`config.mk`:
```
export PLATFORM = ihp-sg13g2
export DESIGN_NAME = memblock_arbiter_flat
export DESIGN_NICKNAME = d
export VERILOG_FILES = /design/src/rtl/memblock_arbiter_if.sv /design/src/rtl/memblock_arbiter.sv /design/src/flat_wrapper.sv
export SDC_FILE = /design/constraint.sdc
export NUM_CORES = 1
export LEC_CHECK = 0
export BUFFER_PORTS_ARGS = -buffer_cell sg13g2_buf_2
export CAP_MARGIN = 20
export CORE_ASPECT_RATIO = 1.75
export CORE_UTILIZATION = 48
export DETAILED_ROUTE_END_ITERATION = 10
export PLACE_DENSITY = 0.85
export SYNTH_ARGS = -nofsm -noshare
export SYNTH_HDL_FRONTEND = slang
export SYNTH_SLANG_ARGS = --single-unit
```
`constraint.sdc`:
```
create_clock -name clk -period 1.6 [get_ports clk]
set_clock_uncertainty 0.05 [all_clocks]
set_input_delay 0.24 -clock clk [delete_from_list [all_inputs] [get_ports clk]]
set_output_delay 0.24 -clock clk [all_outputs]
set_load 0.02 [all_outputs]
```
`src/rtl/memblock_arbiter_if.sv`:
```
`default_nettype none
// ============================================================================
// Module   : memblock_arbiter_if
// Brief    : Requester, control and Memblock-side signals of memblock_arbiter.
// Revision : 1.0 - initial release
// ============================================================================
interface memblock_arbiter_if #(
    parameter int WIDTH = 32,
    parameter int DEPTH = 32
);
    localparam int AW = (DEPTH > 1) ? $clog2(DEPTH) : 1;

    logic             clear_start;
    logic             clear_busy;
    logic             a_req;
    logic             b_req;
    logic             a_we;
    logic             b_we;
    logic [AW-1:0]    a_addr;
    logic [AW-1:0]    b_addr;
    logic [WIDTH-1:0] a_wdata;
    logic [WIDTH-1:0] b_wdata;
    logic             a_gnt;
    logic             b_gnt;
    logic             a_rvalid;
    logic             b_rvalid;
    logic [WIDTH-1:0] rdata;
    logic [AW-1:0]    mem_rd_addr;
    logic [AW-1:0]    mem_wr_addr;
    logic [WIDTH-1:0] mem_wr_din;
    logic             mem_we;
    logic [WIDTH-1:0] mem_rd_dout;

    modport slave (
        input  clear_start, a_req, b_req, a_we, b_we, a_addr, b_addr,
               a_wdata, b_wdata, mem_rd_dout,
        output clear_busy, a_gnt, b_gnt, a_rvalid, b_rvalid, rdata,
               mem_rd_addr, mem_wr_addr, mem_wr_din, mem_we
    );

    modport master (
        output clear_start, a_req, b_req, a_we, b_we, a_addr, b_addr,
               a_wdata, b_wdata, mem_rd_dout,
        input  clear_busy, a_gnt, b_gnt, a_rvalid, b_rvalid, rdata,
               mem_rd_addr, mem_wr_addr, mem_wr_din, mem_we
    );
endinterface
`default_nettype wire

```
`src/rtl/memblock_arbiter.sv`:
```
`default_nettype none
// ============================================================================
// Module   : memblock_arbiter
// Brief    : Round-robin two-requester sequencer for Memblock with a
//            synchronous full-clear sequence driven through the write port.
// Revision : 1.0 - initial release
// ============================================================================
module memblock_arbiter #(
    parameter int WIDTH          = 32,
    parameter int DEPTH          = 32,
    parameter bit CLEAR_ON_RESET = 1'b1
) (
    input  wire logic         clk,
    input  wire logic         rst,
    memblock_arbiter_if.slave bus
);
    localparam int AW = (DEPTH > 1) ? $clog2(DEPTH) : 1;
    localparam logic [AW-1:0] LAST_ADDR = AW'(DEPTH - 1);
    localparam logic ID_A = 1'b0;
    localparam logic ID_B = 1'b1;

    typedef enum logic [0:0] {
        ST_RUN   = 1'b0,
        ST_CLEAR = 1'b1
    } state_t;

    localparam state_t RESET_STATE = CLEAR_ON_RESET ? ST_CLEAR : ST_RUN;

    state_t           state;
    state_t           state_next;
    logic [AW-1:0]    clr_cnt;
    logic [AW-1:0]    clr_cnt_next;
    logic             last;
    logic             last_next;
    logic             grant_a;
    logic             grant_b;
    logic             grant_any;

    logic             stg_valid;
    logic             stg_id;
    logic             stg_we;
    logic [AW-1:0]    stg_addr;
    logic [WIDTH-1:0] stg_wdata;
    logic             issue_rd;

    always_ff @(posedge clk) begin
        if (rst) begin
            state   <= RESET_STATE;
            clr_cnt <= '0;
            last    <= ID_B;
        end else begin
            state   <= state_next;
            clr_cnt <= clr_cnt_next;
            last    <= last_next;
        end
    end

    always_comb begin
        state_next   = state;
        clr_cnt_next = clr_cnt;
        last_next    = last;
        grant_a      = 1'b0;
        grant_b      = 1'b0;
        if (!rst) begin
            case (state)
                ST_CLEAR: begin
                    clr_cnt_next = clr_cnt + 1'b1;
                    if (clr_cnt == LAST_ADDR) begin
                        clr_cnt_next = '0;
                        state_next   = ST_RUN;
                    end
                end
                default: begin
                    if (bus.clear_start) begin
                        state_next = ST_CLEAR;
                    end else if (bus.a_req && bus.b_req) begin
                        // Tie goes to whoever did not win last time.
                        grant_a = (last == ID_B);
                        grant_b = (last == ID_A);
                    end else begin
                        grant_a = bus.a_req;
                        grant_b = bus.b_req;
                    end
                    if (grant_a) begin
                        last_next = ID_A;
                    end else if (grant_b) begin
                        last_next = ID_B;
                    end
                end
            endcase
        end
    end

    assign grant_any = grant_a | grant_b;

    // Payload registers need no reset: stg_valid alone qualifies them.
    always_ff @(posedge clk) begin
        if (rst) begin
            stg_valid <= 1'b0;
        end else begin
            stg_valid <= grant_any;
        end
        if (grant_any) begin
            stg_id    <= grant_b ? ID_B : ID_A;
            stg_we    <= grant_b ? bus.b_we    : bus.a_we;
            stg_addr  <= grant_b ? bus.b_addr  : bus.a_addr;
            stg_wdata <= grant_b ? bus.b_wdata : bus.a_wdata;
        end
    end

    always_comb begin
        bus.mem_we      = 1'b0;
        bus.mem_wr_addr = stg_addr;
        bus.mem_wr_din  = stg_wdata;
        if (!rst) begin
            if (state == ST_CLEAR) begin
                bus.mem_we      = 1'b1;
                bus.mem_wr_addr = clr_cnt;
                bus.mem_wr_din  = '0;
            end else if (stg_valid && stg_we) begin
                bus.mem_we = 1'b1;
            end
        end
    end

    assign issue_rd        = !rst && (state == ST_RUN) && stg_valid && !stg_we;
    assign bus.mem_rd_addr = stg_addr;
    assign bus.a_gnt       = grant_a;
    assign bus.b_gnt       = grant_b;
    assign bus.a_rvalid    = issue_rd && (stg_id == ID_A);
    assign bus.b_rvalid    = issue_rd && (stg_id == ID_B);
    assign bus.rdata       = issue_rd ? bus.mem_rd_dout : '0;
    assign bus.clear_busy  = (state == ST_CLEAR);

endmodule
`default_nettype wire

```
`src/flat_wrapper.sv`:
```
// flat-port wrapper written by rule: the top's interface ports become plain ports
module memblock_arbiter_flat 
#(
    parameter int WIDTH          = 32,
    parameter int DEPTH          = 32,
    parameter bit CLEAR_ON_RESET = 1'b1
)
  (clk, rst, bus_clear_start, bus_a_req, bus_b_req, bus_a_we, bus_b_we, bus_a_addr, bus_b_addr, bus_a_wdata, bus_b_wdata, bus_mem_rd_dout, bus_clear_busy, bus_a_gnt, bus_b_gnt, bus_a_rvalid, bus_b_rvalid, bus_rdata, bus_mem_rd_addr, bus_mem_wr_addr, bus_mem_wr_din, bus_mem_we);
  memblock_arbiter_if #(.WIDTH(WIDTH), .DEPTH(DEPTH)) bus_i ();
  input  wire logic clk;
  input  wire logic rst;
  input wire logic [$bits(bus_i.clear_start)-1:0] bus_clear_start;
  input wire logic [$bits(bus_i.a_req)-1:0] bus_a_req;
  input wire logic [$bits(bus_i.b_req)-1:0] bus_b_req;
  input wire logic [$bits(bus_i.a_we)-1:0] bus_a_we;
  input wire logic [$bits(bus_i.b_we)-1:0] bus_b_we;
  input wire logic [$bits(bus_i.a_addr)-1:0] bus_a_addr;
  input wire logic [$bits(bus_i.b_addr)-1:0] bus_b_addr;
  input wire logic [$bits(bus_i.a_wdata)-1:0] bus_a_wdata;
  input wire logic [$bits(bus_i.b_wdata)-1:0] bus_b_wdata;
  input wire logic [$bits(bus_i.mem_rd_dout)-1:0] bus_mem_rd_dout;
  output wire logic [$bits(bus_i.clear_busy)-1:0] bus_clear_busy;
  output wire logic [$bits(bus_i.a_gnt)-1:0] bus_a_gnt;
  output wire logic [$bits(bus_i.b_gnt)-1:0] bus_b_gnt;
  output wire logic [$bits(bus_i.a_rvalid)-1:0] bus_a_rvalid;
  output wire logic [$bits(bus_i.b_rvalid)-1:0] bus_b_rvalid;
  output wire logic [$bits(bus_i.rdata)-1:0] bus_rdata;
  output wire logic [$bits(bus_i.mem_rd_addr)-1:0] bus_mem_rd_addr;
  output wire logic [$bits(bus_i.mem_wr_addr)-1:0] bus_mem_wr_addr;
  output wire logic [$bits(bus_i.mem_wr_din)-1:0] bus_mem_wr_din;
  output wire logic [$bits(bus_i.mem_we)-1:0] bus_mem_we;
  assign bus_i.clear_start = bus_clear_start;
  assign bus_i.a_req = bus_a_req;
  assign bus_i.b_req = bus_b_req;
  assign bus_i.a_we = bus_a_we;
  assign bus_i.b_we = bus_b_we;
  assign bus_i.a_addr = bus_a_addr;
  assign bus_i.b_addr = bus_b_addr;
  assign bus_i.a_wdata = bus_a_wdata;
  assign bus_i.b_wdata = bus_b_wdata;
  assign bus_i.mem_rd_dout = bus_mem_rd_dout;
  assign bus_clear_busy = bus_i.clear_busy;
  assign bus_a_gnt = bus_i.a_gnt;
  assign bus_b_gnt = bus_i.b_gnt;
  assign bus_a_rvalid = bus_i.a_rvalid;
  assign bus_b_rvalid = bus_i.b_rvalid;
  assign bus_rdata = bus_i.rdata;
  assign bus_mem_rd_addr = bus_i.mem_rd_addr;
  assign bus_mem_wr_addr = bus_i.mem_wr_addr;
  assign bus_mem_wr_din = bus_i.mem_wr_din;
  assign bus_mem_we = bus_i.mem_we;
  memblock_arbiter #(.WIDTH(WIDTH), .DEPTH(DEPTH), .CLEAR_ON_RESET(CLEAR_ON_RESET)) u_core (.clk(clk), .rst(rst), .bus(bus_i));
endmodule
```
==> out/qor.txt, run 1 <==
status: complete, no violations
Root Buffer: buf_4
Achievable Freq: 666 MHz
die area: 18800 um2
Core Region: 9750 um2
synthesized cell area: 4900 um2
Die Y-Extent: 169 um
first-pass detailed-route iteration total: 4
maxcap violations: 0
Metal2 usage: 29.5%
Setup WS pre-CTS: 0.196 ns
CTS tree: built
NumNets Final: 714
commonest cells after routing, fill and taps aside: 197 x buf_2, 72 x a21oi_1, 47 x dfrbpq_1, 47 x tiehi
Metal3 GRT Util: 12.4%
Final HPWL DP: 12300 um
first-pass GRT wire length: 20300 um
largest net degree at the start of global routing: 9
Max clock buf depth: 2
Reg2Reg Setup Slack: 0.31 ns
Post-Synthesis Cells: 335
DR WL/cell: 23.5 um
Setup CP Type: flip-flop to output port
Post-Layout Cell Count: 600
total grt overflow: 0
clk sinks: 47
Die W: 111 um
placer congestion estimate: 0.525
post-synth top area share: 47.0%
Seq pwr share: 67.1%
Setup-failing EPs final: 0
Detailed Route Iter0 Violations: 180
final slew viol count: 0
Most used DFF post-synth: dfrbpq_1
Reg-to-Reg Start: u_core.bus.clear_busy
FP Rows: 34
Logic pwr share: 13.6%
DRC: 0
setup total negative slack: 0 ns
total CTS buffers: 9
Hold Vio Cnt, Final: 0
CP required: 1.31 ns
Area Growth Syn to Fin: 45.8%
Clk network pwr share: 19.3%
Tcrit/Tclk final: 93.8%
Syn. warnings: 1
Critical Path Source Type: flip-flop
Hold Crit Class: primary input to flip-flop
R2R depth: 7
Slew @ Worst Pin: 0.214 ns
Starting Density: 50.3%
Mean Syn Cell Area: 14.6 um2
TAP cells: 0
htree depth: 3
FF+latch count, synth: 47
post-synth top area cell: dfrbpq_1
Critical Path End: bus_a_rvalid
placed cells: 587
CP startpoint: u_core.stg_valid
Worst-path clk slew: 0.05 ns
Total GRT Usage: 10.0%
design area: 7140 um2
Vias/cell: 5.12
Rel. slew slack: 91.5%
Power Density: 327 nW/um2
Metal4 global-route usage: 0.354%
Unique masters post-synth: 27
Antenna Nets Post-Route: 0
boundary pin count: 193
antenna violations before repair: 0
top area cells in the synthesized netlist: dfrbpq_1 47%, a21oi_1 13%, a22oi_1 8.4%, nand2_1 6.2%, and2_1 6.1%
WL final: 14100 um
Final WS setup: 0.0989 ns
most common cell after layout, fill and taps aside: buf_2
internal power: 0.00191 W
Leak: 207 nW
Post-DP Area: 6980 um2
vias in the first global route: 2871
worst skew pair latency: 0.23 ns
fin util: 73.3%
sequential share of the synthesized area: 47.0%
NetSw: 0.000424 W
Buffers on Ports: 192
Final min period: 1.50 ns
Sw Share: 18.1%
share of cells above drive strength 1: 34.8%
worst r2r dst: u_core.bus.mem_rd_addr[1]
Max IR drop VDD: 3.91 mV
Worst EP arrival: 1.21 ns
Diodes inserted: 0
DR vias: 3070
Crit Path Max Fanout: 6
crit end category: output port
pins over their fanout limit: 0
busiest layer in global routing: Metal2
[logic make-up after synthesis]
family | Yosys count | share of synthesized area, %
buffers and inverters | 71 | 11.1
AO/OA/AOI/OAI | 113 | 22.4
AND/OR/NAND/NOR | 93 | 16.0
flip-flops | 47 | 47.0
XOR/XNOR | 5 | 1.48
other | 1 | 0.148
multiplexers | 5 | 1.85
[per-stage QoR]
step / hold slack, ns / total power, W
after global routing: 0.0990 / 0.00242
final: 0.120 / 0.00234
after global placement: 0.238 / 0.00189
after CTS: 0.113 / 0.00234
after detailed placement: 0.243 / 0.00190
after floorplan: 0.227 / 0.00172
[cells in the mapped netlist, types with 4 or more instances]
cell type  count
a21oi_1       72
dfrbpq_1      47
nand2_1       42
inv_1         41
a22oi_1       38
and2_1        33
buf_1         17
nor2_1         7
mux2_1         5
buf_2          4
buf_4          4
buf_8          4
[critical path: stages (launching register included)]
cell and delay, ns:
dfrbpq_1 0.19, inv_1 0.05, nor4_2 0.18, buf_2 0.13, buf_1 0.08, buf_1 0.12
nor2b_1 0.12, buf_2 0.11
[flip-flops by register name (all words and copies together) (netlist names)]
signal                  flops
u_core.bus.clear_busy       1
u_core.bus.mem_rd_addr      5
u_core.clr_cnt              5
u_core.last                 1
u_core.stg_id               1
u_core.stg_valid            1
u_core.stg_wdata           32
u_core.stg_we               1
[power by group through the flow]
stage | Sequential, W | Clock [W] | Combinational, W
2_1_floorplan | 0.00159 | 0 | 0.000138
3_3_place_gp | 0.00159 | 0 | 0.000309
3_5_place_dp | 0.00159 | 0 | 0.000317
4_1_cts | 0.00157 | 0.000457 | 0.000318
5_1_grt | 0.00157 | 0.000502 | 0.000346
6_report | 0.00157 | 0.000450 | 0.000318
[metal layers]
metal	up-vias	wire length (um)
Metal5	-	0
Metal3	103	5350
Metal1	1634	-
Metal2	1333	8120
Metal4	0	653
[worst min path at each step]
stage / from / endpoint / slack (ns) / depth (start not counted)
after floorplan: u_core.stg_wdata[0] / u_core.stg_wdata[0] / 0.23 / 2
after global placement: u_core.stg_wdata[9] / u_core.stg_wdata[9] / 0.24 / 2
after detailed placement: u_core.stg_wdata[1] / u_core.stg_wdata[1] / 0.24 / 2
after CTS: bus_a_wdata[9] / u_core.stg_wdata[9] / 0.11 / 3
after global routing: bus_a_wdata[17] / u_core.stg_wdata[17] / 0.1 / 3
final: bus_a_wdata[9] / u_core.stg_wdata[9] / 0.12 / 3
[cell type report]
class                           instances  area [um2]
Sequential cell                        47        2300
Timing Repair Buffer                  238        2080
Tie cell                               47         341
Inverter                               42         230
Fill cell                             493        2610
Multi-Input combinational cell        216        2050
Clock inverter                          1        5.44
Clock buffer                            9         131
[repair_timing]
action,4_1_cts,5_1_grt
setup endpoints to repair,0,24
setup buffers,0,3
resized for setup,0,3
hold buffers,0,0
No activity file was read; power rests on OpenSTA's default activity.
==> run 2, diff against run 1 <==
--- a/config.mk
+++ b/config.mk
@@ -10,7 +10,7 @@
 export CORE_ASPECT_RATIO = 1.75
 export CORE_UTILIZATION = 48
 export DETAILED_ROUTE_END_ITERATION = 10
-export PLACE_DENSITY = 0.85
+export PLACE_DENSITY = 0.91
 export SYNTH_ARGS = -nofsm -noshare
 export SYNTH_HDL_FRONTEND = slang
 export SYNTH_SLANG_ARGS = --single-unit
==> run 2 against run 1 <==
Against the previous run:
- hold slack improved by 0.0091 ns
- clock-buffer cell count did not move
- setup slack improved by 0.013 ns
- final area fell by 0.10%
- largest power group unchanged
- non-clock buffer count fell by 2
==> out/qor.txt, run 2 (synthesis gave the netlist of run 1 again) <==
status: complete, no violations (unchanged)
Die W: 111 um (unchanged)
final slew viol count: 0 (unchanged)
Seq pwr share: 66.9% (was 67.1%)
Setup-failing EPs final: 0 (unchanged)
Crit Path Max Fanout: 8 (was 6)
DRC: 0 (unchanged)
Worst-path clk slew: 0.05 ns (about the same)
Detailed Route Iter0 Violations: 206 (was 180)
RSZ-0062 raised after global routing: no
final hold slack: 0.129 ns (was 0.120 ns)
Final min period: 1.49 ns (was 1.50 ns)
Power Density: 329 nW/um2 (was 327 nW/um2)
setup total negative slack: 0 ns (unchanged)
crit end category: output port (unchanged)
Max clock buf depth: 2 (unchanged)
total power: 0.00235 W (was 0.00234 W)
Biggest register: u_core.stg_wdata (unchanged)
Reg-to-Reg Start: u_core.bus.clear_busy (unchanged)
vias in the first global route: 3032 (was 2871)
total CTS buffers: 9 (unchanged)
Tcrit/Tclk final: 93.0% (was 93.8%)
Hold Vio Cnt, Final: 0 (unchanged)
Achievable Freq: 672 MHz (was 666 MHz)
worst skew pair latency: 0.23 ns (about the same)
WL final: 14500 um (was 14100 um)
Worst EP arrival: 1.20 ns (was 1.21 ns)
Slew @ Worst Pin: 0.244 ns (was 0.214 ns)
Starting Density: 50.3% (unchanged)
Rel. slew slack: 90.3% (was 91.5%)
largest net degree at the start of global routing: 9 (unchanged)
total grt overflow: 0 (unchanged)
Sw Share: 18.5% (was 18.1%)
Hold Buf Count CTS: 0 (unchanged)
die area: 18800 um2 (unchanged)
htree depth: 3 (unchanged)
DR WL/cell: 24.3 um (was 23.5 um)
internal power: 0.00191 W (about the same)
R2R depth: 7 (unchanged)
Hold Path Stages: 3 (unchanged)
DR vias: 3073 (was 3070)
Area Growth Syn to Fin: 45.6% (was 45.8%)
share of cells above drive strength 1: 35.1% (was 34.8%)
Core Region: 9750 um2 (unchanged)
first-pass detailed-route iteration total: 4 (unchanged)
clk sinks: 47 (unchanged)
boundary pin count: 193 (unchanged)
CTS tree: built (unchanged)
Max IR drop VDD: 7.66 mV (was 3.91 mV)
placed cells: 586 (was 587)
Buffers on Ports: 192 (unchanged)
CP required: 1.31 ns (about the same)
Clk network pwr share: 19.5% (was 19.3%)
NetSw: 0.000434 W (was 0.000424 W)
Final HPWL DP: 12600 um (was 12300 um)
NumNets Final: 712 (was 714)
Vias/cell: 5.14 (was 5.12)
Critical Path Source Type: flip-flop (unchanged)
pins over their fanout limit: 0 (unchanged)
Reg2Reg Setup Slack: 0.22 ns (was 0.31 ns)
Diodes inserted: 0 (unchanged)
first-pass GRT wire length: 21300 um (was 20300 um)
Leak: 208 nW (was 207 nW)
most common cell after layout, fill and taps aside: buf_2 (unchanged)
Post-Layout Cell Count: 598 (was 600)
Die Y-Extent: 169 um (unchanged)
maxcap violations: 0 (unchanged)
Antenna Nets Post-Route: 0 (unchanged)
Hold Crit Class: primary input to flip-flop (unchanged)
Logic pwr share: 13.6% (about the same)
commonest cells after routing, fill and taps aside: 197 x buf_2, 72 x a21oi_1, 47 x dfrbpq_1, 47 x tiehi, 42 x inv_1 (was 197 x buf_2, 72 x a21oi_1, 47 x dfrbpq_1, 47 x tiehi)
Min-Delay Endpoint: u_core.stg_wdata[25] (was u_core.stg_wdata[9])
worst r2r dst: u_core.stg_wdata[23] (was u_core.bus.mem_rd_addr[1])
min-delay src: bus_a_wdata[25] (was bus_a_wdata[9])
FP Rows: 34 (unchanged)
Total GRT Usage: 10.5% (was 10.0%)
placer congestion estimate: 0.554 (was 0.525)
antenna violations before repair: 0 (unchanged)
Largest register FFs: 32 (unchanged)
Root Buffer: buf_4 (unchanged)
TAP cells: 0 (unchanged)
Setup CP Type: flip-flop to output port (unchanged)
## run 2: worst max-delay path by stage
stage | start | endpoint | slack (ns) | cells after the start
2_1_floorplan | rst | bus_rdata[10] | 0.44 | 4
3_3_place_gp | rst | bus_rdata[29] | 0.18 | 6
3_5_place_dp | bus_clear_start | u_core.bus.mem_rd_addr[0] | 0.13 | 8
4_1_cts | u_core.bus.clear_busy | bus_mem_wr_din[23] | 0.03 | 5
5_1_grt | u_core.bus.clear_busy | bus_rdata[28] | 0.02 | 6
6_report | u_core.bus.clear_busy | bus_rdata[26] | 0.11 | 6
## run 2: power by group through the flow
| stage | Sequential (W) | Combinational (W) | Clock [W] |
|---|---|---|---|
| final | 0.00157 | 0.000320 | 0.000458 |
| after global routing | 0.00157 | 0.000349 | 0.000509 |
| after CTS | 0.00157 | 0.000319 | 0.000470 |
| after detailed placement | 0.00159 | 0.000317 | 0 |
| after global placement | 0.00159 | 0.000309 | 0 |
| after floorplan | 0.00159 | 0.000138 | 0 |
## run 2: worst max-delay path, stage by stage (launching register included)
cell	delay, ns
dfrbpq_1	0.20
buf_2	0.13
nor4_2	0.13
buf_2	0.13
buf_1	0.16
and2_1	0.12
buf_2	0.10
## run 2: metal layers
metal	wire length, um	global-route usage (%)	vias up
Metal1	-	-	1633
Metal3	5360	13.0	109
Metal4	909	0.152	0
Metal5	0	0	-
Metal2	8270	30.9	1331
## run 2: timing repair
| action | CTS | global route |
|---|---|---|
| hold endpoints to repair | 0 | 0 |
| setup buffers | 2 | 0 |
| endpoints found under the setup margin | 18 | 32 |
| gates resized for setup | 1 | 4 |
| gates cloned | 0 | 0 |
| pin swaps | 1 | 1 |
## run 2: layout make-up
cell class	count	area, um2
fillers	492	2610
flip-flops and latches	47	2300
repair buffers	236	2070
multi-input cells	216	2050
tie cells	47	341
inverters	42	234
clock buffers	9	131
clock inverters	1	5.44
## run 2: stage by stage
stage / instance area [um2] / setup WS [ns] / utilization [%]
after CTS: 7130 / 0.0272 / 73.1
after global routing: 7130 / 0.0159 / 73.2
after floorplan: 5230 / 0.436 / -
final: 7130 / 0.112 / 73.2
after detailed placement: 6970 / 0.134 / 71.5
after global placement: 6970 / 0.178 / 71.5
==> run 3, diff against run 2 <==
--- a/config.mk
+++ b/config.mk
@@ -8,9 +8,9 @@
 export BUFFER_PORTS_ARGS = -buffer_cell sg13g2_buf_2
 export CAP_MARGIN = 20
 export CORE_ASPECT_RATIO = 1.75
-export CORE_UTILIZATION = 48
+export CORE_UTILIZATION = 45
 export DETAILED_ROUTE_END_ITERATION = 10
-export PLACE_DENSITY = 0.91
+export PLACE_DENSITY = 0.93
 export SYNTH_ARGS = -nofsm -noshare
 export SYNTH_HDL_FRONTEND = slang
 export SYNTH_SLANG_ARGS = --single-unit
==> constraint.sdc (replaced) <==
create_clock -name clk -period 1.4 [get_ports clk]
set_clock_uncertainty 0.05 [all_clocks]
set_input_delay 0.21 -clock clk [delete_from_list [all_inputs] [get_ports clk]]
set_output_delay 0.21 -clock clk [all_outputs]
set_load 0.02 [all_outputs]
==> run 3 against run 2 <==
Against the previous run:
- utilization is 4.2 points lower
- routed wire length is 9.7% higher
- die area is 4.9% higher
- clock-buffer cell count stayed put
- hold slack worse by 0.027 ns
- first-iteration DRC count is 1.9% lower
- non-clock buffer count is 5 higher
- largest power group unchanged
==> out/qor.txt, run 3 (synthesis gave the netlist of run 1 again) <==
status: complete, no violations (unchanged)
clk sinks: 47 (unchanged)
Vias/cell: 5.49 (was 5.14)
Worst EP arrival: 1.12 ns (was 1.20 ns)
largest net degree at the start of global routing: 9 (unchanged)
final slew viol count: 0 (unchanged)
placer congestion estimate: 0.529 (was 0.554)
Biggest register: u_core.stg_wdata (unchanged)
WL final: 16000 um (was 14500 um)
Rel. slew slack: 93.5% (was 90.3%)
Starting Density: 46.0% (was 50.3%)
fin util: 69.0% (was 73.2%)
htree depth: 3 (unchanged)
Total GRT Usage: 10.5% (about the same)
Final HPWL DP: 13300 um (was 12600 um)
Hold Vio Cnt, Final: 0 (unchanged)
share of cells above drive strength 1: 37.0% (was 35.1%)
Leak: 263 nW (was 208 nW)
Core Region: 10600 um2 (was 9750 um2)
final hold slack: 0.102 ns (was 0.129 ns)
design area: 7340 um2 (was 7130 um2)
Tcrit/Tclk final: 98.9%
DR WL/cell: 26.5 um (was 24.3 um)
ordered cell list for the critical path: inv_1, nor4_2, buf_4, buf_4, and2_1, buf_8 (was buf_2, nor4_2, buf_2, buf_1, and2_1, buf_2)
DRC: 0 (unchanged)
die area: 19700 um2 (was 18800 um2)
Die W: 114 um (was 111 um)
NumNets Final: 717 (was 712)
TAP cells: 0 (unchanged)
RSZ-0062 raised after global routing: yes (was no)
Antenna Nets Post-Route: 0 (unchanged)
DR vias: 3313 (was 3073)
Max clock buf depth: 2 (unchanged)
Max IR drop VDD: 5.27 mV (was 7.66 mV)
Critical Path Source Type: flip-flop (unchanged)
Achievable Freq: 723 MHz
Slew @ Worst Pin: 0.164 ns (was 0.244 ns)
FP Rows: 36 (was 34)
CP required: 1.14 ns (was 1.31 ns)
Area Growth Syn to Fin: 49.9% (was 45.6%)
CP most frequent cell: buf_4 (was buf_2)
antenna violations before repair: 0 (unchanged)
CTS tree: built (unchanged)
first-pass GRT wire length: 22300 um (was 21300 um)
Setup-failing EPs final: 0 (unchanged)
crit end category: output port (unchanged)
Post-DP Area: 7040 um2 (was 6970 um2)
first-pass detailed-route iteration total: 4 (unchanged)
most common cell after layout, fill and taps aside: buf_2 (unchanged)
Buffers on Ports: 192 (unchanged)
boundary pin count: 193 (unchanged)
maxcap violations: 0 (unchanged)
Root Buffer: buf_4 (unchanged)
Die Y-Extent: 173 um (was 169 um)
total grt overflow: 0 (unchanged)
Power Density: 366 nW/um2 (was 329 nW/um2)
Detailed Route Iter0 Violations: 202 (was 206)
Hold Crit Class: primary input to flip-flop (unchanged)
Crit Path Max Fanout: 7 (was 8)
commonest cells after routing, fill and taps aside: 194 x buf_2, 72 x a21oi_1, 47 x tiehi (was 197 x buf_2, 72 x a21oi_1, 47 x dfrbpq_1, 47 x tiehi, 42 x inv_1)
pins over their fanout limit: 0 (unchanged)
setup total negative slack: 0 ns (unchanged)
Worst-path clk slew: 0.05 ns (about the same)
vias in the first global route: 2993 (was 3032)
worst stage delay on the critical path: 0.20 ns (about the same)
worst skew pair latency: 0.23 ns (about the same)
Setup CP Type: flip-flop to output port (unchanged)
Diodes inserted: 0 (unchanged)
total CTS buffers: 9 (unchanged)
fillers: 527 (was 492)
Largest register FFs: 32 (unchanged)
Final min period: 1.38 ns
CP max-delay cell: dfrbpq_2 (was dfrbpq_1)
Hold Buf Count CTS: 0 (unchanged)
-- run 3: changes by cell type in the layout (fill, tap and decap cells not counted), sizes merged --
cell,delta
buf,+5
-- run 3: metrics by stage --
stage | setup slack, ns | total power [W] | std cells
finish | 0.0159 | 0.00269 | 603
global route | -0.0417 | 0.00280 | 603
CTS | 0.00975 | 0.00270 | 602
detailed placement | 0.0565 | 0.00218 | 590
global placement | 0.102 | 0.00217 | 590
floorplan | 0.272 | 0.00197 | 381
-- run 3: per-layer routing --
layer / part of all wire (%) / global-route usage, % / wire (um)
Metal5: 0 / 0 / 0
Metal4: 6.6 / 0.161 / 1060
Metal3: 31 / 11.5 / 5020
Metal2: 62 / 32.1 / 9880
-- run 3: critical path: cells and delay by family, from the launching register on --
family	cells	cell delay [ns]
and+or+nand+nor	2	0.28
buffers and inverters	4	0.41
DFF	1	0.20
-- run 3: report_power, final --
part,internal [W],switching [W]
Combinational,0.000177,0.000196
Clock,0.000239,0.000283
Sequential,0.00177,0.0000203
-- run 3: path summary, 6_finish.rpt --
kind	start	endpoint	slack [ns]	cells after the start
setup / recovery	u_core.stg_valid	bus_rdata[28]	0.02	6
hold / removal	bus_a_wdata[10]	u_core.stg_wdata[10]	0.10	3
hold reg to reg	u_core.stg_wdata[7]	u_core.stg_wdata[7]	0.26	2
setup reg to reg	u_core.bus.clear_busy	u_core.stg_wdata[23]	0.12	7
-- run 3: cell type report --
cell class,instances,area [um2],area share [%]
clock inverters,1,5.44,0.0741
flip-flops and latches,47,2310,31.4
multi-input cells,216,2050,27.9
repair buffers,241,2280,31.0
inverters,42,230,3.14
tie cells,47,341,4.65
clock buffers,9,131,1.78
-- run 3: repair_timing --
action                                  4_1_cts  5_1_grt
pin swaps                                     2        1
endpoints found under the hold margin         0        0
setup buffers                                 2        1
gates resized for setup                       4       17
endpoints found under the setup margin       33       38
